==> config.mk <==
export PLATFORM = ihp-sg13g2
export DESIGN_NAME = imem_arbiter
export DESIGN_NICKNAME = d
export VERILOG_FILES = /design/src/rtl/imem_pkg.sv /design/src/rtl/imem_starve_ctr.sv /design/src/rtl/imem_arbiter.sv
export SDC_FILE = /design/constraint.sdc
export NUM_CORES = 1
export LEC_CHECK = 0
export ABC_AREA = 0
export BUFFER_PORTS_ARGS = -buffer_cell sg13g2_buf_2
export CAP_MARGIN = 20
export CORE_MARGIN = 35
export CORE_UTILIZATION = 46
export CTS_BUF_LIST = sg13g2_buf_8 sg13g2_buf_16
export CTS_CLUSTER_SIZE = 8
export DETAILED_ROUTE_END_ITERATION = 6
export MAX_ROUTING_LAYER = Metal4
export PLACE_DENSITY = 0.83
export REMOVE_ABC_BUFFERS = 1
export SLEW_MARGIN = 30
export SYNTH_ARGS = -nofsm -noshare
export SYNTH_HDL_FRONTEND = slang
export SYNTH_HIERARCHICAL = 1
export SYNTH_SLANG_ARGS = --single-unit
==> constraint.sdc <==
create_clock -name clk -period 1.4 [get_ports clk]
set_input_delay 0.21 -clock clk [delete_from_list [all_inputs] [get_ports clk]]
set_output_delay 0.21 -clock clk [all_outputs]
set_load 0.02 [all_outputs]
==> src/rtl/imem_pkg.sv <==
// Shared types and constants for the instruction-memory arbiter slice.
package imem_pkg;

    typedef enum logic [1:0] {
        RUN    = 2'd0,
        DRAIN  = 2'd1,
        HALTED = 2'd2
    } imem_arb_state_t;

    localparam int IMEM_AW         = 6;
    localparam int IMEM_WORDS      = 64;
    localparam int IMEM_STARVE_MAX = 4;

endpackage

==> src/rtl/imem_starve_ctr.sv <==
// Saturating count of consecutive cycles a debug request has been denied.
module imem_starve_ctr
    import imem_pkg::*;
#(
    parameter int STARVE_MAX = IMEM_STARVE_MAX
) (
    input  logic clk,
    input  logic reset,
    input  logic d_req,
    input  logic d_gnt,
    output logic hit
);

    localparam int CW = $clog2(STARVE_MAX + 1);

    logic [CW-1:0] count_reg;
    logic [CW-1:0] count_next;

    always_comb begin
        count_next = count_reg;
        if (!d_req || d_gnt) begin
            count_next = '0;
        end else if (count_reg != CW'(STARVE_MAX)) begin
            count_next = count_reg + CW'(1);
        end
    end

    always_ff @(posedge clk or negedge reset) begin
        if (!reset) begin
            count_reg <= '0;
        end else begin
            count_reg <= count_next;
        end
    end

    assign hit = (count_reg == CW'(STARVE_MAX));

endmodule

==> src/rtl/imem_arbiter.sv <==
// Shares the instruction memory port between fetch and debug, with a halt handshake.
// Optional debug write path enabled by defining IMEM_WRITE_EN.
module imem_arbiter
    import imem_pkg::*;
#(
    parameter int N          = 32,
    parameter int AW         = IMEM_AW,
    parameter int STARVE_MAX = IMEM_STARVE_MAX
) (
    input  logic          clk,
    input  logic          reset,
    input  logic          f_req,
    input  logic [AW-1:0] f_addr,
    output logic          f_gnt,
    output logic          f_valid,
    output logic [N-1:0]  f_data,
    output logic          cpu_stall,
    input  logic          d_req,
    input  logic          d_we,
    input  logic [AW-1:0] d_addr,
    input  logic [N-1:0]  d_wdata,
    output logic          d_gnt,
    output logic          d_valid,
    output logic [N-1:0]  d_rdata,
    input  logic          dbg_halt,
    output logic          halt_ack,
    output logic [AW-1:0] mem_addr,
    input  logic [N-1:0]  mem_q,
    output logic          mem_we,
    output logic [N-1:0]  mem_wdata
);

    imem_arb_state_t state_reg;
    imem_arb_state_t state_next;
    logic            starve_hit;
    logic            f_valid_reg;
    logic            d_valid_reg;
    logic [N-1:0]    f_data_reg;
    logic [N-1:0]    d_rdata_reg;

    always_ff @(posedge clk or negedge reset) begin
        if (!reset) begin
            state_reg <= RUN;
        end else begin
            state_reg <= state_next;
        end
    end

    // DRAIN always lasts one cycle so an in-flight fetch can return before HALTED.
    always_comb begin
        state_next = state_reg;
        f_gnt      = 1'b0;
        d_gnt      = 1'b0;
        case (state_reg)
            RUN: begin
                d_gnt = d_req && (!f_req || starve_hit);
                f_gnt = f_req && !d_gnt;
                if (dbg_halt) begin
                    state_next = DRAIN;
                end
            end
            DRAIN: begin
                d_gnt      = d_req;
                state_next = HALTED;
            end
            HALTED: begin
                d_gnt = d_req;
                if (!dbg_halt) begin
                    state_next = RUN;
                end
            end
            default: begin
                state_next = RUN;
            end
        endcase
    end

    imem_starve_ctr #(
        .STARVE_MAX(STARVE_MAX)
    ) u_starve_ctr (
        .clk   (clk),
        .reset (reset),
        .d_req (d_req),
        .d_gnt (d_gnt),
        .hit   (starve_hit)
    );

    assign cpu_stall = f_req && !f_gnt;
    assign halt_ack  = (state_reg == HALTED);
    assign mem_addr  = f_gnt ? f_addr : (d_gnt ? d_addr : '0);
    assign mem_wdata = d_gnt ? d_wdata : '0;

`ifdef IMEM_WRITE_EN
    assign mem_we = d_gnt && d_we;
`else
    logic unused_d_we;
    assign unused_d_we = d_we;
    assign mem_we      = 1'b0;
`endif

    // mem_q is sampled on the grant edge, so a debug write returns the pre-write word.
    always_ff @(posedge clk or negedge reset) begin
        if (!reset) begin
            f_valid_reg <= 1'b0;
            d_valid_reg <= 1'b0;
            f_data_reg  <= '0;
            d_rdata_reg <= '0;
        end else begin
            f_valid_reg <= f_gnt;
            d_valid_reg <= d_gnt;
            if (f_gnt) begin
                f_data_reg <= mem_q;
            end
            if (d_gnt) begin
                d_rdata_reg <= mem_q;
            end
        end
    end

    assign f_valid = f_valid_reg;
    assign d_valid = d_valid_reg;
    assign f_data  = f_data_reg;
    assign d_rdata = d_rdata_reg;

endmodule
==> ihp-sg13g2_excerpts/config.mk <==
# Excerpt of ihp-sg13g2/config.mk
# The design's config.mk overrides what is set with ?=.
export DONT_USE_CELLS += \
sg13g2_lgcp_1 \
sg13g2_sighold \
sg13g2_slgcp_1 \
sg13g2_dfrbp_2
export MIN_ROUTING_LAYER    ?= Metal2
export MAX_ROUTING_LAYER    ?= Metal5
==> ihp-sg13g2_excerpts/tech.lef <==
# Excerpt of ihp-sg13g2/lef/sg13g2_tech.lef
LAYER Metal2
  TYPE ROUTING ;
  DIRECTION VERTICAL ;
  PITCH 0.48 ;
  WIDTH 0.20 ;
END Metal2
LAYER Metal3
  TYPE ROUTING ;
  DIRECTION HORIZONTAL ;
  PITCH 0.42 ;
  WIDTH 0.20 ;
END Metal3
LAYER Metal4
  TYPE ROUTING ;
  DIRECTION VERTICAL ;
  PITCH 0.48 ;
  WIDTH 0.20 ;
END Metal4
LAYER Metal5
  TYPE ROUTING ;
  DIRECTION HORIZONTAL ;
  PITCH 0.42 ;
  WIDTH 0.20 ;
END Metal5
# Excerpt of ihp-sg13g2/lef/sg13g2_stdcell.lef
SITE CoreSite
  CLASS CORE ;
  SIZE 0.48 BY 3.78 ;
END CoreSite
==> ihp-sg13g2_excerpts/setRC.tcl <==
# Excerpt of ihp-sg13g2/setRC.tcl
# Resistance in kohm and capacitance in pF, per um of wire. Final timing uses extracted values instead.
set_layer_rc -layer Metal2 -resistance 2.53519E-03 -capacitance 1.69121E-04
set_layer_rc -layer Metal3 -resistance 1.54329E-03 -capacitance 1.82832E-04
set_layer_rc -layer Metal4 -resistance 6.31424E-04 -capacitance 1.66454E-04
set_layer_rc -layer Metal5 -resistance 6.84051E-04 -capacitance 8.57431E-05
set_wire_rc -signal -resistance 2.07259E-03 -capacitance 1.73072E-04
set_wire_rc -clock -resistance 2.48603E-03 -capacitance 1.44812E-04
==> ihp-sg13g2_excerpts/cells.lib <==
/* Excerpt of the cell library that the flow read, with its values unchanged. Cells: for some kinds
   of gate, the type with the most instances after synthesis of the first run. Some cells of the
   worst setup path after layout of the first run are included. Some of that path's arcs have their
   delay table, with only the index points near the path's slews and loads. Other cells, attributes
   and tables are omitted. */
/* ihp-sg13g2/lib/sg13g2_stdcell_typ_1p20V_25C.lib */
library (sg13g2_stdcell_typ_1p20V_25C) {
  delay_model : table_lookup;
  capacitive_load_unit (1,pf);
  leakage_power_unit : "1pW";
  time_unit : "1ns";
  voltage_unit : "1V";
  nom_temperature : 25;
  nom_voltage : 1.2;
  operating_conditions (sg13g2_stdcell_typ_1p20V_25C) {
    process : 1;
    temperature : 25;
    voltage : 1.2;
  }
  lu_table_template (TIMING_DELAY_7x7ds1) {
    variable_1 : input_net_transition;
    variable_2 : total_output_net_capacitance;
  }
  cell (sg13g2_and2_1) {
    area : 9.072;
    cell_leakage_power : 137.61;
    pin (X) {
      direction : "output";
      function : "(A*B)";
      max_capacitance : 0.3;
      timing () {
        related_pin : "B";
        timing_sense : positive_unate;
        timing_type : combinational;
        cell_rise (TIMING_DELAY_7x7ds1) {
          index_1 ("0.0186, 0.0966");
          index_2 ("0.001, 0.0234");
          values ( \
            "0.0708644, 0.139707", \
            "0.101782, 0.171414" \
          );
        }
      }
    }
    pin (A) {
      direction : "input";
      capacitance : 0.00254256;
    }
    pin (B) {
      direction : "input";
      capacitance : 0.00253612;
    }
  }
  cell (sg13g2_buf_8) {
    area : 23.5872;
    pin (X) {
      direction : "output";
      function : "A";
      max_capacitance : 2.4;
      timing () {
        related_pin : "A";
        timing_sense : positive_unate;
        timing_type : combinational;
        cell_rise (TIMING_DELAY_7x7ds1) {
          index_1 ("0.0186, 0.0966");
          index_2 ("0.001, 0.1872");
          values ( \
            "0.0558704, 0.128711", \
            "0.0936785, 0.167695" \
          );
        }
      }
    }
    pin (A) {
      direction : "input";
      capacitance : 0.00856578;
    }
  }
  cell (sg13g2_dfrbpq_1) {
    area : 48.9888;
    cell_leakage_power : 510.516;
    pin (Q) {
      direction : "output";
      function : "IQ";
      max_capacitance : 0.3;
      timing () {
        related_pin : "CLK";
        timing_sense : non_unate;
        timing_type : rising_edge;
        cell_rise (TIMING_DELAY_7x7ds1) {
          index_1 ("0.0186, 0.0966, 0.174");
          index_2 ("0.001, 0.0234, 0.039");
          values ( \
            "0.156312, 0.221556, 0.264872", \
            "0.193883, 0.259702, 0.303134", \
            "0.219552, 0.28525, 0.328671" \
          );
        }
      }
    }
    pin (CLK) {
      direction : "input";
      capacitance : 0.00276968;
    }
    pin (D) {
      direction : "input";
      capacitance : 0.00141962;
    }
    pin (RESET_B) {
      direction : "input";
      capacitance : 0.00508666;
    }
    ff (IQ,IQN) {
      clear : "RESET_B'";
      clocked_on : "CLK";
      next_state : "D";
    }
  }
  cell (sg13g2_inv_2) {
    area : 7.2576;
    pin (Y) {
      direction : "output";
      function : "!(A)";
      max_capacitance : 0.6;
      timing () {
        related_pin : "A";
        timing_sense : negative_unate;
        timing_type : combinational;
        cell_fall (TIMING_DELAY_7x7ds1) {
          index_1 ("0.0186, 0.0966");
          index_2 ("0.001, 0.0468");
          values ( \
            "0.0173028, 0.0716669", \
            "0.0342181, 0.117249" \
          );
        }
      }
    }
    pin (A) {
      direction : "input";
      capacitance : 0.00567488;
    }
  }
  cell (sg13g2_inv_8) {
    area : 18.144;
    pin (Y) {
      direction : "output";
      function : "!(A)";
      max_capacitance : 2.4;
      timing () {
        related_pin : "A";
        timing_sense : negative_unate;
        timing_type : combinational;
        cell_rise (TIMING_DELAY_7x7ds1) {
          index_1 ("0.0186, 0.0966");
          index_2 ("0.001, 0.1872");
          values ( \
            "0.0163317, 0.0846279", \
            "0.0300496, 0.127015" \
          );
        }
      }
    }
    pin (A) {
      direction : "input";
      capacitance : 0.0224507;
    }
  }
  cell (sg13g2_mux2_1) {
    area : 18.144;
    cell_leakage_power : 246.339;
    pin (X) {
      direction : "output";
      function : "(!S*A0)+(S*A1)";
      max_capacitance : 0.3;
    }
    pin (A0) {
      direction : "input";
      capacitance : 0.00278055;
    }
    pin (A1) {
      direction : "input";
      capacitance : 0.00288461;
    }
    pin (S) {
      direction : "input";
      capacitance : 0.00505031;
    }
  }
  cell (sg13g2_nand2_1) {
    area : 7.2576;
    cell_leakage_power : 81.2456;
    pin (Y) {
      direction : "output";
      function : "!(A*B)";
      max_capacitance : 0.3;
    }
    pin (A) {
      direction : "input";
      capacitance : 0.00288593;
    }
    pin (B) {
      direction : "input";
      capacitance : 0.00297812;
    }
  }
  cell (sg13g2_nand3_1) {
    area : 9.072;
    pin (Y) {
      direction : "output";
      function : "!(A*B*C)";
      max_capacitance : 0.3;
      timing () {
        related_pin : "A";
        timing_sense : negative_unate;
        timing_type : combinational;
        cell_fall (TIMING_DELAY_7x7ds1) {
          index_1 ("0.0186, 0.0966");
          index_2 ("0.001, 0.0234, 0.039");
          values ( \
            "0.0439296, 0.180243, 0.273306", \
            "0.0694206, 0.217081, 0.310674" \
          );
        }
      }
    }
    pin (A) {
      direction : "input";
      capacitance : 0.00287977;
    }
    pin (B) {
      direction : "input";
      capacitance : 0.00300949;
    }
    pin (C) {
      direction : "input";
      capacitance : 0.00297917;
    }
  }
  cell (sg13g2_nor3_2) {
    area : 16.3296;
    pin (Y) {
      direction : "output";
      function : "!(A+B+C)";
      max_capacitance : 0.6;
      timing () {
        related_pin : "C";
        timing_sense : negative_unate;
        timing_type : combinational;
        cell_rise (TIMING_DELAY_7x7ds1) {
          index_1 ("0.0186, 0.0966, 0.174");
          index_2 ("0.001, 0.0468");
          values ( \
            "0.0462979, 0.253526", \
            "0.0695274, 0.282839", \
            "0.0837911, 0.313448" \
          );
        }
      }
    }
    pin (A) {
      direction : "input";
      capacitance : 0.00575969;
    }
    pin (B) {
      direction : "input";
      capacitance : 0.0057518;
    }
    pin (C) {
      direction : "input";
      capacitance : 0.00557185;
    }
  }
  cell (sg13g2_o21ai_1) {
    area : 9.072;
    cell_leakage_power : 126.64;
    pin (Y) {
      direction : "output";
      function : "!((A1+A2)*B1)";
      max_capacitance : 0.3;
    }
    pin (A1) {
      direction : "input";
      capacitance : 0.00337155;
    }
    pin (A2) {
      direction : "input";
      capacitance : 0.0033406;
    }
    pin (B1) {
      direction : "input";
      capacitance : 0.00320963;
    }
  }
}
Cells and area after synthesis of the first run, for the excerpt's cell types
{"cell_type": "dfrbpq_1", "count": 71, "total_area_um2": 3478.2}
{"cell_type": "mux2_1", "count": 64, "total_area_um2": 1161.2}
{"cell_type": "and2_1", "count": 34, "total_area_um2": 308.4}
{"cell_type": "nand2_1", "count": 8, "total_area_um2": 58.1}
{"cell_type": "o21ai_1", "count": 6, "total_area_um2": 54.4}
{"cell_type": "buf_8", "count": 5, "total_area_um2": 117.9}
{"cell_type": "nand3_1", "count": 2, "total_area_um2": 18.1}
{"cell_type": "inv_8", "count": 1, "total_area_um2": 18.1}
{"cell_type": "inv_2", "count": 1, "total_area_um2": 7.3}
{"cell_type": "other types (16)", "count": 29, "total_area_um2": 313.9}
{"cell_type": "total", "count": 221, "total_area_um2": 5535.7}

Cell delays on the worst setup path of the routed design of the first run
Extracted parasitics: loads include the wires, and delays are computed at the effective capacitance, not at the whole load.
{"block": "layout_launch", "kind": "reg2out", "launch_clock_arrival_ns": 0.2885}
{"cell_type": "dfrbpq_1", "arc": "CLK -> Q", "edge_in_out": "rise -> rise", "input_wire_delay_ns": 0.0000, "input_transition_ns": 0.0275, "output_load_pF": 0.0094, "cell_delay_ns": 0.1851}
{"cell_type": "inv_2", "arc": "A -> Y", "edge_in_out": "rise -> fall", "input_wire_delay_ns": 0.0001, "input_transition_ns": 0.0479, "output_load_pF": 0.0097, "cell_delay_ns": 0.0360}
{"cell_type": "nor3_2", "arc": "C -> Y", "edge_in_out": "fall -> rise", "input_wire_delay_ns": 0.0001, "input_transition_ns": 0.0251, "output_load_pF": 0.0063, "cell_delay_ns": 0.0724}
{"cell_type": "nand3b_1", "arc": "A_N -> Y", "edge_in_out": "rise -> rise", "input_wire_delay_ns": 0.0000, "input_transition_ns": 0.0755, "output_load_pF": 0.0035, "cell_delay_ns": 0.0865}
{"cell_type": "nand3_1", "arc": "A -> Y", "edge_in_out": "rise -> fall", "input_wire_delay_ns": 0.0000, "input_transition_ns": 0.0370, "output_load_pF": 0.0182, "cell_delay_ns": 0.1564}
{"cell_type": "buf_8", "arc": "A -> X", "edge_in_out": "fall -> fall", "input_wire_delay_ns": 0.0003, "input_transition_ns": 0.1685, "output_load_pF": 0.0262, "cell_delay_ns": 0.1324}
{"cell_type": "inv_8", "arc": "A -> Y", "edge_in_out": "fall -> rise", "input_wire_delay_ns": 0.0004, "input_transition_ns": 0.0308, "output_load_pF": 0.0463, "cell_delay_ns": 0.0356}
{"cell_type": "buf_16", "arc": "A -> X", "edge_in_out": "rise -> rise", "input_wire_delay_ns": 0.0011, "input_transition_ns": 0.0320, "output_load_pF": 0.0443, "cell_delay_ns": 0.0709}
{"cell_type": "buf_16", "arc": "A -> X", "edge_in_out": "rise -> rise", "input_wire_delay_ns": 0.0007, "input_transition_ns": 0.0250, "output_load_pF": 0.0325, "cell_delay_ns": 0.0652}
{"cell_type": "and2_1", "arc": "B -> X", "edge_in_out": "rise -> rise", "input_wire_delay_ns": 0.0004, "input_transition_ns": 0.0221, "output_load_pF": 0.0113, "cell_delay_ns": 0.1039}
{"cell_type": "buf_8", "arc": "A -> X", "edge_in_out": "rise -> rise", "input_wire_delay_ns": 0.0002, "input_transition_ns": 0.0570, "output_load_pF": 0.0304, "cell_delay_ns": 0.0859}
{"block": "layout_capture", "t_arrival_ns": 1.3230, "t_required_ns": 1.1900, "path_slack_ns": -0.1330}

==> impl_metrics.xml, run 1 <==
<?xml version="1.0" encoding="UTF-8"?>
<metrics>
  <group name="logic_synthesis">
    <metric name="synthesis_stage_register_bit_count" unit="">71</metric>
    <metric name="ys_top_cells_by_area" unit="">sg13g2_dfrbpq_1, sg13g2_mux2_1, sg13g2_and2_1</metric>
    <metric name="yosysTopAreaCell" unit="">sg13g2_dfrbpq_1</metric>
    <metric name="postSynthAreaPerCell" unit="sq um">25.05</metric>
    <metric name="postSynthCellCount" unit="">221</metric>
    <metric name="synth_warnings" unit="">4</metric>
    <metric name="synth_top_cell_area_share" unit="%">62.83</metric>
    <metric name="ys.flop_type" unit="">sg13g2_dfrbpq_1</metric>
    <metric name="seq_area_frac_synth" unit="%">62.83</metric>
    <metric name="netlist_area_before_placement" unit="sq mm">0.005536</metric>
    <metric name="yosys.cell_types.count" unit="">25</metric>
    <metric name="most_used_standard_cell_by_instance_count_after_synthesis" unit="">sg13g2_dfrbpq_1</metric>
    <metric name="synthTopCellsByCount" unit="">sg13g2_dfrbpq_1, sg13g2_mux2_1, sg13g2_and2_1</metric>
  </group>
  <group name="sta">
    <metric name="finClkSkew" unit="ns">0.002609</metric>
    <metric name="fanout_violations" unit="">1</metric>
    <metric name="setup_repair_after_global_routing_missed_its_margin" unit="">yes</metric>
    <metric name="worstMarginPinSlew" unit="ns">0.2591</metric>
    <metric name="postLayoutSetupSlackWorst" unit="ns">-0.1330</metric>
    <metric name="drv_slew" unit="">0</metric>
    <metric name="period_minus_slack" unit="ns">1.533</metric>
    <metric name="max_freq" unit="MHz">652.3</metric>
    <metric name="sum_of_negative_setup_slack" unit="ns">-3.820</metric>
    <metric name="ratio_of_final_minimum_period_to_clock_period" unit="%">109.5</metric>
    <metric name="hold_viol_final" unit="">0</metric>
    <metric name="slew_headroom" unit="%">89.67</metric>
    <metric name="timing.final.setup_violations" unit="">39</metric>
  </group>
  <group name="layout">
    <metric name="final_layout_size_suffix_gt1_share" unit="%">48.31</metric>
    <metric name="layout.nets" unit="">547</metric>
    <metric name="fillers" unit="">487</metric>
    <metric name="area.growth.synth_to_final" unit="%">54.18</metric>
    <metric name="final_core_utilization" unit="%">73.68</metric>
    <metric name="antenna_cells_inserted" unit="">0</metric>
  </group>
  <group name="outcome">
    <metric name="failed_checks" unit="">fanout limit, setup timing</metric>
    <metric name="outcome" unit="">complete, but fails checks</metric>
  </group>
  <group name="critical_path">
    <metric name="critical_path.max_fanout" unit="">8</metric>
    <metric name="critPathRequiredTime" unit="ns">1.19</metric>
    <metric name="setup.worst_path.class" unit="">flip-flop to output pin</metric>
    <metric name="cp.arrival" unit="ns">1.32</metric>
    <metric name="cp_num_buf_inv" unit="">6</metric>
    <metric name="cp-end-kind" unit="">output pin</metric>
    <metric name="crit_slowest_cell" unit="">sg13g2_dfrbpq_1</metric>
    <metric name="critical-path-top-delay-family" unit="">buffers and inverters</metric>
    <metric name="startpoint_type" unit="">flip-flop</metric>
    <metric name="path_cells" unit="">inv_2 &gt; nor3_2 &gt; nand3b_1 &gt; nand3_1 &gt; buf_8 &gt; inv_8 &gt; buf_16 &gt; buf_16 &gt; and2_1 &gt; buf_8</metric>
    <metric name="max_stage_delay" unit="ns">0.19</metric>
  </group>
  <group name="power_and_ir_drop">
    <metric name="power.static_leakage" unit="uW">0.2784</metric>
    <metric name="post-layout-total-power" unit="uW">9712</metric>
    <metric name="max-vdd-ir-drop" unit="V">0.01207</metric>
    <metric name="pwr_dens" unit="mW/mm^2">1138</metric>
  </group>
  <group name="global_route">
    <metric name="global_route_wire_length_before_repair" unit="mm">23.31</metric>
    <metric name="grt_max_degree" unit="">17</metric>
    <metric name="grt_overflow" unit="">0</metric>
    <metric name="grt_pass1_vias" unit="">2641</metric>
    <metric name="antenna_found_initial" unit="">0</metric>
    <metric name="grt_use_total" unit="%">9.796</metric>
  </group>
  <group name="drt">
    <metric name="num_vias" unit="">2335</metric>
    <metric name="drtAntennaViolNets" unit="">0</metric>
    <metric name="drc_errors" unit="">0</metric>
    <metric name="detailedRoute.firstPassIterationCount" unit="">4</metric>
    <metric name="wl_per_cell" unit="microns">36.86</metric>
    <metric name="viasPerCell" unit="">4.947</metric>
    <metric name="wirelength" unit="mm">17.40</metric>
    <metric name="dr.first_iter.drc_count" unit="">120</metric>
  </group>
  <group name="placement">
    <metric name="place_ws" unit="ns">-0.004670</metric>
    <metric name="gpl.final_weighted_congestion" unit="">0.8122</metric>
    <metric name="hpwl" unit="mm">14.52</metric>
    <metric name="number_of_i_o_port_buffers" unit="">188</metric>
  </group>
  <group name="clock_network">
    <metric name="cts_made_buffers" unit="">17</metric>
    <metric name="cts_tree" unit="">done</metric>
    <metric name="clk_path_buf_depth" unit="">2</metric>
    <metric name="cts-root-buf" unit="">sg13g2_buf_8</metric>
    <metric name="clock-sinks" unit="">71</metric>
    <metric name="worst_skew_pair.late_latency" unit="ns">0.29</metric>
    <metric name="clk_pin_slew" unit="ns">0.03</metric>
    <metric name="clock_tree.htree_level_count" unit="">4</metric>
  </group>
  <group name="floorplanning">
    <metric name="placementRows" unit="">28</metric>
    <metric name="floorplan.tapcells" unit="">0</metric>
    <metric name="die_h" unit="microns">179.7</metric>
    <metric name="starting_density" unit="%">47.79</metric>
    <metric name="design.core.area" unit="sq mm">0.01158</metric>
    <metric name="floorplan.die.width" unit="microns">179.7</metric>
    <metric name="floorplan.die_area" unit="sq mm">0.03229</metric>
    <metric name="floorplan.io_pins" unit="">191</metric>
  </group>
  <group name="flow_run">
    <metric name="max_cap_viol_count" unit="">0</metric>
  </group>
  <group name="hold_path">
    <metric name="holdCritPathClass" unit="">primary input to flip-flop</metric>
  </group>
</metrics>
[cells in the final DEF (no fill, tap or decap), types with 6 or more instances in the layout]
cell,count
sg13g2_mux2_1,64
sg13g2_and2_1,33
sg13g2_inv_1,15
sg13g2_buf_16,18
sg13g2_buf_2,179
sg13g2_buf_8,18
sg13g2_nand2_1,8
sg13g2_dfrbpq_1,69
sg13g2_o21ai_1,6
sg13g2_buf_1,36
[where the power goes]
| group | internal [uW] | switching [uW] | total [uW] |
|---|---|---|---|
| combinational | 1510 | 1550 | 3060 |
| sequential | 3940 | 302 | 4240 |
| clock | 1730 | 687 | 2410 |
[cell families after synthesis]
kind of cell    count (synthesis)  share of synthesized area (%)
flops                          71                          62.83
mux                            64                          20.98
simple gates                   55                          8.882
buf+inv                        21                          5.441
compound gates                  7                          1.213
xor+xnor                        2                         0.5244
other cells                     1                         0.1311
[path summary, 6_finish.rpt]
| path | startpoint | to | slack [ns] | cells after the start |
|---|---|---|---|---|
| worst max-delay path | u_starve_ctr/count_reg[2]$_DFFE_PN0P_ | mem_wdata[19] | -0.13 | 10 |
| worst min register to register | d_rdata[6]$_DFFE_PN0P_ | d_rdata[6]$_DFFE_PN0P_ | 0.31 | 1 |
| worst min-delay path | dbg_halt | state_reg[0]$_DFFE_PN0P_ | 0.09 | 2 |
| max in group asynchronous | reset | f_data[11]$_DFFE_PN0P_ | 0.82 | 3 |
| min in group asynchronous | reset | d_rdata[29]$_DFFE_PN0P_ | 0.14 | 1 |
| worst max register to register | u_starve_ctr/count_reg[2]$_DFFE_PN0P_ | u_starve_ctr/count_reg[2]$_DFFE_PN0P_ | 0.10 | 10 |
[metal layers]
| metal | wire, microns | share of wire, % | GRT usage, % |
|---|---|---|---|
| Metal5 | 0 | 0 | - |
| Metal4 | 0 | 0 | 0 |
| Metal3 | 10140 | 58 | 14.95 |
| Metal2 | 7255 | 42 | 13.06 |
[layout make-up]
| cell class | instances | area, sq um | area share, % |
|---|---|---|---|
| Inverter | 9 | 68.95 | 0.8078 |
| Sequential cell | 71 | 3482 | 40.80 |
| Clock inverter | 9 | 48.99 | 0.5740 |
| Multi-Input combinational cell | 128 | 1758 | 20.60 |
| Clock buffer | 17 | 749.3 | 8.780 |
| Tie cell | 1 | 7.258 | 0.08503 |
| Timing Repair Buffer | 237 | 2420 | 28.36 |
[what timing repair did]
item	in CTS	in global routing
pin swaps	11	7
cloned	0	0
setup endpoints to repair	40	54
endpoints found under the hold margin	0	0
setup buffers	13	4
hold buffers	0	0
resized for setup	24	9
[through the flow]
stage / area (sq um) / hold WS, ns / instances
global placement: 7278 / 0.2969 / 429
CTS: 8393 / 0.08483 / 468
global route: 8535 / 0.08195 / 472
floorplan: 5303 / 0.2842 / 209
detailed placement: 7278 / 0.3094 / 429
finish: 8535 / 0.08890 / 472
No activity file was read; power rests on OpenSTA's default activity.
==> inputs of run 2 (changes only) <==
Settings changed: PLACE_DENSITY 0.83 to 0.8.
Clock period 1.4 ns to 1.5 ns, I/O delays scaled along.
==> impl_metrics.xml, run 2 (synthesized netlist as in run 1, its figures left out) <==
<?xml version="1.0" encoding="UTF-8"?>
<metrics>
  <group name="outcome">
    <metric name="outcome" unit="">complete, but fails checks</metric>
    <metric name="failed_checks" unit="">fanout limit</metric>
  </group>
  <group name="sta">
    <metric name="timing.final.setup_violations" unit="">0</metric>
    <metric name="period_minus_slack" unit="ns">1.493</metric>
    <metric name="setup_repair_after_global_routing_missed_its_margin" unit="">yes</metric>
    <metric name="worstMarginPinSlew" unit="ns">0.2434</metric>
    <metric name="hold_viol_final" unit="">0</metric>
    <metric name="fanout_violations" unit="">1</metric>
    <metric name="ratio_of_final_minimum_period_to_clock_period" unit="%">99.53</metric>
    <metric name="max_freq" unit="MHz">669.8</metric>
    <metric name="slew_headroom" unit="%">90.29</metric>
    <metric name="drv_slew" unit="">0</metric>
    <metric name="finClkSkew" unit="ns">0.002170</metric>
    <metric name="finalHoldWorstSlack" unit="ns">0.09560</metric>
  </group>
  <group name="drt">
    <metric name="drtAntennaViolNets" unit="">0</metric>
    <metric name="wirelength" unit="mm">17.75</metric>
    <metric name="num_vias" unit="">2421</metric>
    <metric name="viasPerCell" unit="">5.162</metric>
    <metric name="metal3_length" unit="mm">10.21</metric>
    <metric name="drt-metal2-wl" unit="mm">7.419</metric>
    <metric name="wl_per_cell" unit="microns">37.86</metric>
    <metric name="metal4RoutedLength" unit="microns">120</metric>
    <metric name="dr.first_iter.drc_count" unit="">130</metric>
    <metric name="drc_errors" unit="">0</metric>
    <metric name="detailedRoute.firstPassIterationCount" unit="">4</metric>
  </group>
  <group name="layout">
    <metric name="fillers" unit="">451</metric>
    <metric name="final_layout_size_suffix_gt1_share" unit="%">49.25</metric>
    <metric name="layout.nets" unit="">544</metric>
    <metric name="antenna_cells_inserted" unit="">0</metric>
    <metric name="area.growth.synth_to_final" unit="%">56.15</metric>
    <metric name="layout.cells.most_common_list" unit="">sg13g2_buf_2, sg13g2_dfrbpq_1, sg13g2_mux2_1, sg13g2_and2_1, sg13g2_buf_1</metric>
    <metric name="layout.cells.most_common" unit="">sg13g2_buf_2</metric>
    <metric name="fin_area" unit="sq mm">0.008644</metric>
  </group>
  <group name="flow_run">
    <metric name="max_cap_viol_count" unit="">0</metric>
  </group>
  <group name="power_and_ir_drop">
    <metric name="power.clock.fraction" unit="%">24.5</metric>
    <metric name="netSwitchingFraction" unit="%">26.12</metric>
    <metric name="max-vdd-ir-drop" unit="V">0.007887</metric>
    <metric name="power.net_switching" unit="uW">2386</metric>
    <metric name="pwr-share-comb" unit="%">32.0</metric>
    <metric name="pwr_dens" unit="mW/mm^2">1057</metric>
    <metric name="internal-power" unit="uW">6748</metric>
    <metric name="power.static_leakage" unit="uW">0.2797</metric>
    <metric name="seqPwrFrac" unit="%">43.5</metric>
  </group>
  <group name="clock_network">
    <metric name="postCtsHoldBufs" unit="">0</metric>
    <metric name="cts_made_buffers" unit="">17</metric>
    <metric name="worst_skew_pair.late_latency" unit="ns">0.29</metric>
    <metric name="clock-sinks" unit="">71</metric>
    <metric name="cts-root-buf" unit="">sg13g2_buf_8</metric>
    <metric name="clk_pin_slew" unit="ns">0.03</metric>
    <metric name="cts_tree" unit="">done</metric>
    <metric name="clock_tree.htree_level_count" unit="">4</metric>
    <metric name="clk_path_buf_depth" unit="">2</metric>
  </group>
  <group name="critical_path">
    <metric name="critPathMostFrequentCell" unit="">sg13g2_buf_8</metric>
    <metric name="critPathRequiredTime" unit="ns">1.27</metric>
    <metric name="cp-end-kind" unit="">output pin</metric>
    <metric name="cp_num_buf_inv" unit="">6</metric>
    <metric name="path_cells" unit="">inv_2 &gt; nor3_2 &gt; nand3b_1 &gt; nand3_1 &gt; buf_8 &gt; inv_8 &gt; buf_8 &gt; buf_16 &gt; and2_1 &gt; buf_8</metric>
    <metric name="cp.arrival" unit="ns">1.27</metric>
    <metric name="setup.worst_path.class" unit="">flip-flop to output pin</metric>
    <metric name="critical_path.max_fanout" unit="">8</metric>
    <metric name="startpoint_type" unit="">flip-flop</metric>
    <metric name="max_stage_delay" unit="ns">0.18</metric>
    <metric name="crit_slowest_cell" unit="">sg13g2_dfrbpq_1</metric>
    <metric name="critical-path-top-delay-family" unit="">buffers and inverters</metric>
  </group>
  <group name="floorplanning">
    <metric name="floorplan.tapcells" unit="">0</metric>
    <metric name="design.core.area" unit="sq mm">0.01158</metric>
    <metric name="starting_density" unit="%">47.79</metric>
    <metric name="floorplan.die.width" unit="microns">179.7</metric>
    <metric name="floorplan.die_area" unit="sq mm">0.03229</metric>
    <metric name="floorplan.io_pins" unit="">191</metric>
    <metric name="die_h" unit="microns">179.7</metric>
    <metric name="placementRows" unit="">28</metric>
  </group>
  <group name="placement">
    <metric name="post_dp_cell_area" unit="sq mm">0.007325</metric>
    <metric name="number_of_i_o_port_buffers" unit="">188</metric>
    <metric name="gpl.final_weighted_congestion" unit="">0.8241</metric>
    <metric name="hpwl" unit="mm">14.42</metric>
  </group>
  <group name="global_route">
    <metric name="global_route_wire_length_before_repair" unit="mm">23.28</metric>
    <metric name="antenna_found_initial" unit="">0</metric>
    <metric name="grt_pass1_vias" unit="">2641</metric>
    <metric name="grt_use_total" unit="%">9.801</metric>
    <metric name="grt_max_degree" unit="">17</metric>
    <metric name="grt_overflow" unit="">0</metric>
  </group>
  <group name="hold_path">
    <metric name="holdCritPathClass" unit="">primary input to flip-flop</metric>
  </group>
</metrics>
-- run 2: changes by cell type in the layout (fill, tap and decap cells not counted) --
cell and change:
sg13g2_buf_8 +9, sg13g2_buf_2 -6, sg13g2_buf_1 -5, sg13g2_and2_1 -1
sg13g2_and2_2 +1, sg13g2_buf_4 -1
-- run 2: repair_timing --
item / 4_1_cts / 5_1_grt
pin swaps: 7 / 15
setup buffers: 6 / 5
resized for setup: 17 / 25
endpoints found under the setup margin: 36 / 40
-- run 2: through the flow --
stage                     util [%]  instances  power [uW]  worst slack (ns)  setup TNS (ns)
after floorplan                  -        209        5359           -0.5464          -32.23
after global placement       63.24        432        6616            0.1593               0
after detailed placement     63.24        432        6686            0.1095               0
after CTS                    71.68        464        9052         -0.001889       -0.001889
after global routing         74.62        469        9508          -0.09920          -2.445
final                        74.62        469        9134          0.007120               0
-- run 2: cell type report --
type | instances | area (sq um) | area share, %
inverters | 9 | 68.95 | 0.7976
flip-flops and latches | 71 | 3482 | 40.28
repair buffers | 234 | 2527 | 29.24
tie cells | 1 | 7.258 | 0.08396
multi-input cells | 128 | 1760 | 20.36
clock buffers | 17 | 749.3 | 8.669
clock inverters | 9 | 48.99 | 0.5668
-- run 2: power groups by stage --
stage	Clock, uW	Combinational [uW]	Sequential [uW]
3_5_place_dp	0	2690	4000
4_1_cts	2270	2800	3990
3_3_place_gp	0	2660	3960
2_1_floorplan	0	981	4380
6_report	2240	2920	3970
5_1_grt	2350	3110	4050
-- run 2: path summary, 6_finish.rpt --
kind / to / slack (ns) / start / depth (start not counted)
max in group asynchronous: d_rdata[11]$_DFFE_PN0P_ / 0.92 / reset / 3
worst max register to register: f_data[11]$_DFFE_PN0P_ / 0.27 / u_starve_ctr/count_reg[2]$_DFFE_PN0P_ / 8
worst max-delay path: mem_wdata[0] / 0.007 / u_starve_ctr/count_reg[2]$_DFFE_PN0P_ / 10
worst min register to register: f_data[8]$_DFFE_PN0P_ / 0.31 / f_data[8]$_DFFE_PN0P_ / 1
min in group asynchronous: d_rdata[26]$_DFFE_PN0P_ / 0.14 / reset / 1
worst min-delay path: state_reg[0]$_DFFE_PN0P_ / 0.1 / dbg_halt / 2
-- run 2: layer usage --
layer	vias to the layer above	part of all wire [%]	GRT usage [%]
Metal4	0	0.68	0.02773
Metal1	1291	-	-
Metal5	-	0	-
Metal2	1096	42	13.49
Metal3	34	58	14.60
==> inputs of run 3 (changes only) <==
Settings changed: PLACE_DENSITY 0.8 to 0.82.
==> impl_metrics.xml, run 3 (synthesized netlist as in run 1, its figures left out) <==
<?xml version="1.0" encoding="UTF-8"?>
<metrics>
  <group name="global_route">
    <metric name="grt_overflow" unit="">0</metric>
    <metric name="grt_max_degree" unit="">17</metric>
    <metric name="antenna_found_initial" unit="">0</metric>
    <metric name="grt_use_total" unit="%">10.09</metric>
    <metric name="grt_pass1_vias" unit="">2757</metric>
    <metric name="global_route_wire_length_before_repair" unit="mm">24.07</metric>
  </group>
  <group name="clock_network">
    <metric name="worst_skew_pair.late_latency" unit="ns">0.29</metric>
    <metric name="postCtsHoldBufs" unit="">0</metric>
    <metric name="clock_tree.htree_level_count" unit="">4</metric>
    <metric name="cts-root-buf" unit="">sg13g2_buf_8</metric>
    <metric name="clk_path_buf_depth" unit="">2</metric>
    <metric name="clk_pin_slew" unit="ns">0.03</metric>
    <metric name="cts_made_buffers" unit="">17</metric>
    <metric name="clock-sinks" unit="">71</metric>
    <metric name="cts_tree" unit="">done</metric>
  </group>
  <group name="placement">
    <metric name="numPlacedInstances" unit="">433</metric>
    <metric name="gpl.final_weighted_congestion" unit="">0.8163</metric>
    <metric name="number_of_i_o_port_buffers" unit="">188</metric>
    <metric name="hpwl" unit="mm">14.45</metric>
  </group>
  <group name="sta">
    <metric name="fanout_violations" unit="">1</metric>
    <metric name="drv_slew" unit="">0</metric>
    <metric name="postLayoutSetupSlackWorst" unit="ns">-0.02998</metric>
    <metric name="slew_headroom" unit="%">90.18</metric>
    <metric name="worstMarginPinSlew" unit="ns">0.2463</metric>
    <metric name="finClkSkew" unit="ns">0.005948</metric>
    <metric name="finalHoldWorstSlack" unit="ns">0.09416</metric>
    <metric name="setup_repair_after_global_routing_missed_its_margin" unit="">yes</metric>
    <metric name="ratio_of_final_minimum_period_to_clock_period" unit="%">102.0</metric>
    <metric name="period_minus_slack" unit="ns">1.530</metric>
    <metric name="timing.final.setup_violations" unit="">15</metric>
    <metric name="hold_viol_final" unit="">0</metric>
    <metric name="max_freq" unit="MHz">653.6</metric>
  </group>
  <group name="power_and_ir_drop">
    <metric name="pwr_dens" unit="mW/mm^2">1045</metric>
    <metric name="post-layout-total-power" unit="uW">9206</metric>
    <metric name="max-vdd-ir-drop" unit="V">0.01217</metric>
    <metric name="power.static_leakage" unit="uW">0.2792</metric>
  </group>
  <group name="layout">
    <metric name="layout.area.seq" unit="sq mm">0.003482</metric>
    <metric name="layout.cells.non_filler" unit="">482</metric>
    <metric name="multi_input_area" unit="sq mm">0.001774</metric>
    <metric name="final_layout_size_suffix_gt1_share" unit="%">48.76</metric>
    <metric name="fillers" unit="">425</metric>
    <metric name="antenna_cells_inserted" unit="">0</metric>
    <metric name="layout.cells.most_common" unit="">sg13g2_buf_2</metric>
    <metric name="area.growth.synth_to_final" unit="%">59.13</metric>
    <metric name="layout.cells.most_common_list" unit="">sg13g2_buf_2, sg13g2_dfrbpq_1, sg13g2_mux2_1, sg13g2_buf_1, sg13g2_buf_8</metric>
    <metric name="layout.nets" unit="">557</metric>
  </group>
  <group name="floorplanning">
    <metric name="floorplan.io_pins" unit="">191</metric>
    <metric name="die_h" unit="microns">179.7</metric>
    <metric name="placementRows" unit="">28</metric>
    <metric name="floorplan.tapcells" unit="">0</metric>
    <metric name="starting_density" unit="%">47.79</metric>
    <metric name="floorplan.die_area" unit="sq mm">0.03229</metric>
    <metric name="floorplan.die.width" unit="microns">179.7</metric>
    <metric name="design.core.area" unit="sq mm">0.01158</metric>
  </group>
  <group name="critical_path">
    <metric name="startpoint_type" unit="">flip-flop</metric>
    <metric name="cp-end-kind" unit="">output pin</metric>
    <metric name="critPathRequiredTime" unit="ns">1.27</metric>
    <metric name="reg2reg_slack" unit="ns">0.14</metric>
    <metric name="critical_path.max_fanout" unit="">7</metric>
    <metric name="worst-r2r-cell-count" unit="">17</metric>
    <metric name="cp.arrival" unit="ns">1.30</metric>
    <metric name="setup.worst_path.class" unit="">flip-flop to output pin</metric>
  </group>
  <group name="outcome">
    <metric name="failed_checks" unit="">fanout limit, setup timing</metric>
    <metric name="outcome" unit="">complete, but fails checks</metric>
  </group>
  <group name="drt">
    <metric name="viasPerCell" unit="">5.230</metric>
    <metric name="dr.first_iter.drc_count" unit="">88</metric>
    <metric name="wirelength" unit="mm">18.24</metric>
    <metric name="wl_per_cell" unit="microns">37.85</metric>
    <metric name="drc_errors" unit="">0</metric>
    <metric name="drtAntennaViolNets" unit="">0</metric>
    <metric name="detailedRoute.firstPassIterationCount" unit="">4</metric>
    <metric name="num_vias" unit="">2521</metric>
  </group>
  <group name="hold_path">
    <metric name="holdCritPathClass" unit="">primary input to flip-flop</metric>
    <metric name="timing.hold.worst_path_depth" unit="">2</metric>
  </group>
  <group name="flow_run">
    <metric name="max_cap_viol_count" unit="">0</metric>
  </group>
</metrics>
## run 3: metrics by stage
| stage | instance area (sq um) | setup TNS [ns] | util, % | setup slack [ns] |
|---|---|---|---|---|
| after floorplan | 5303 | -32.23 | - | -0.5464 |
| after global placement | 7292 | 0 | 62.95 | 0.1564 |
| after detailed placement | 7292 | 0 | 62.95 | 0.1035 |
| after CTS | 8637 | -1.271 | 74.56 | -0.05869 |
| after global routing | 8809 | -2.703 | 76.05 | -0.1117 |
| final | 8809 | -0.1473 | 76.05 | -0.02998 |
## run 3: what timing repair did
| item | 4_1_cts | 5_1_grt |
|---|---|---|
| setup endpoints to repair | 39 | 41 |
| gates resized for setup | 36 | 21 |
| pin swaps | 20 | 12 |
| setup buffers | 23 | 5 |
## run 3: per-layer routing
| metal | part of all wire (%) | global-route usage, % | vias to the layer above | wire length, microns |
|---|---|---|---|---|
| Metal5 | 0 | - | - | 0 |
| Metal4 | 2.0 | 0.02773 | 0 | 359 |
| Metal3 | 57 | 14.69 | 51 | 10390 |
| Metal2 | 41 | 14.34 | 1154 | 7496 |
| Metal1 | - | - | 1316 | - |
## run 3: area by class of cell
type	count	area share [%]
Timing Repair Buffer	247	30.40
Sequential cell	71	39.53
Clock buffer	17	8.507
Clock inverter	9	0.5561
Inverter	9	0.7827
Multi-Input combinational cell	128	20.14
Tie cell	1	0.08239
## run 3: report_power, final
part	internal (uW)	total, uW	switching, uW
registers	3680	3980	300
logic	1480	2970	1480
clock network	1610	2260	648
## run 3: path summary, 6_finish.rpt
| check | from | to |
|---|---|---|
| setup / recovery | u_starve_ctr/count_reg[2]$_DFFE_PN0P_ | mem_wdata[12] |
| hold / removal | dbg_halt | state_reg[0]$_DFFE_PN0P_ |
| setup reg to reg | u_starve_ctr/count_reg[2]$_DFFE_PN0P_ | u_starve_ctr/count_reg[2]$_DFFE_PN0P_ |
| hold reg to reg | d_rdata[6]$_DFFE_PN0P_ | d_rdata[6]$_DFFE_PN0P_ |
| max in group asynchronous | reset | d_rdata[3]$_DFFE_PN0P_ |
| min in group asynchronous | reset | d_rdata[17]$_DFFE_PN0P_ |
## run 3: critical path, cell delays in order, from the launching register on
cell             delay [ns]
sg13g2_dfrbpq_1        0.18
sg13g2_inv_2           0.04
sg13g2_nor3_2          0.08
sg13g2_nand3b_1        0.09
sg13g2_nand3_1         0.12
sg13g2_buf_2           0.13
sg13g2_inv_8           0.04
sg13g2_buf_1           0.11
sg13g2_and2_1          0.12
sg13g2_buf_2           0.11
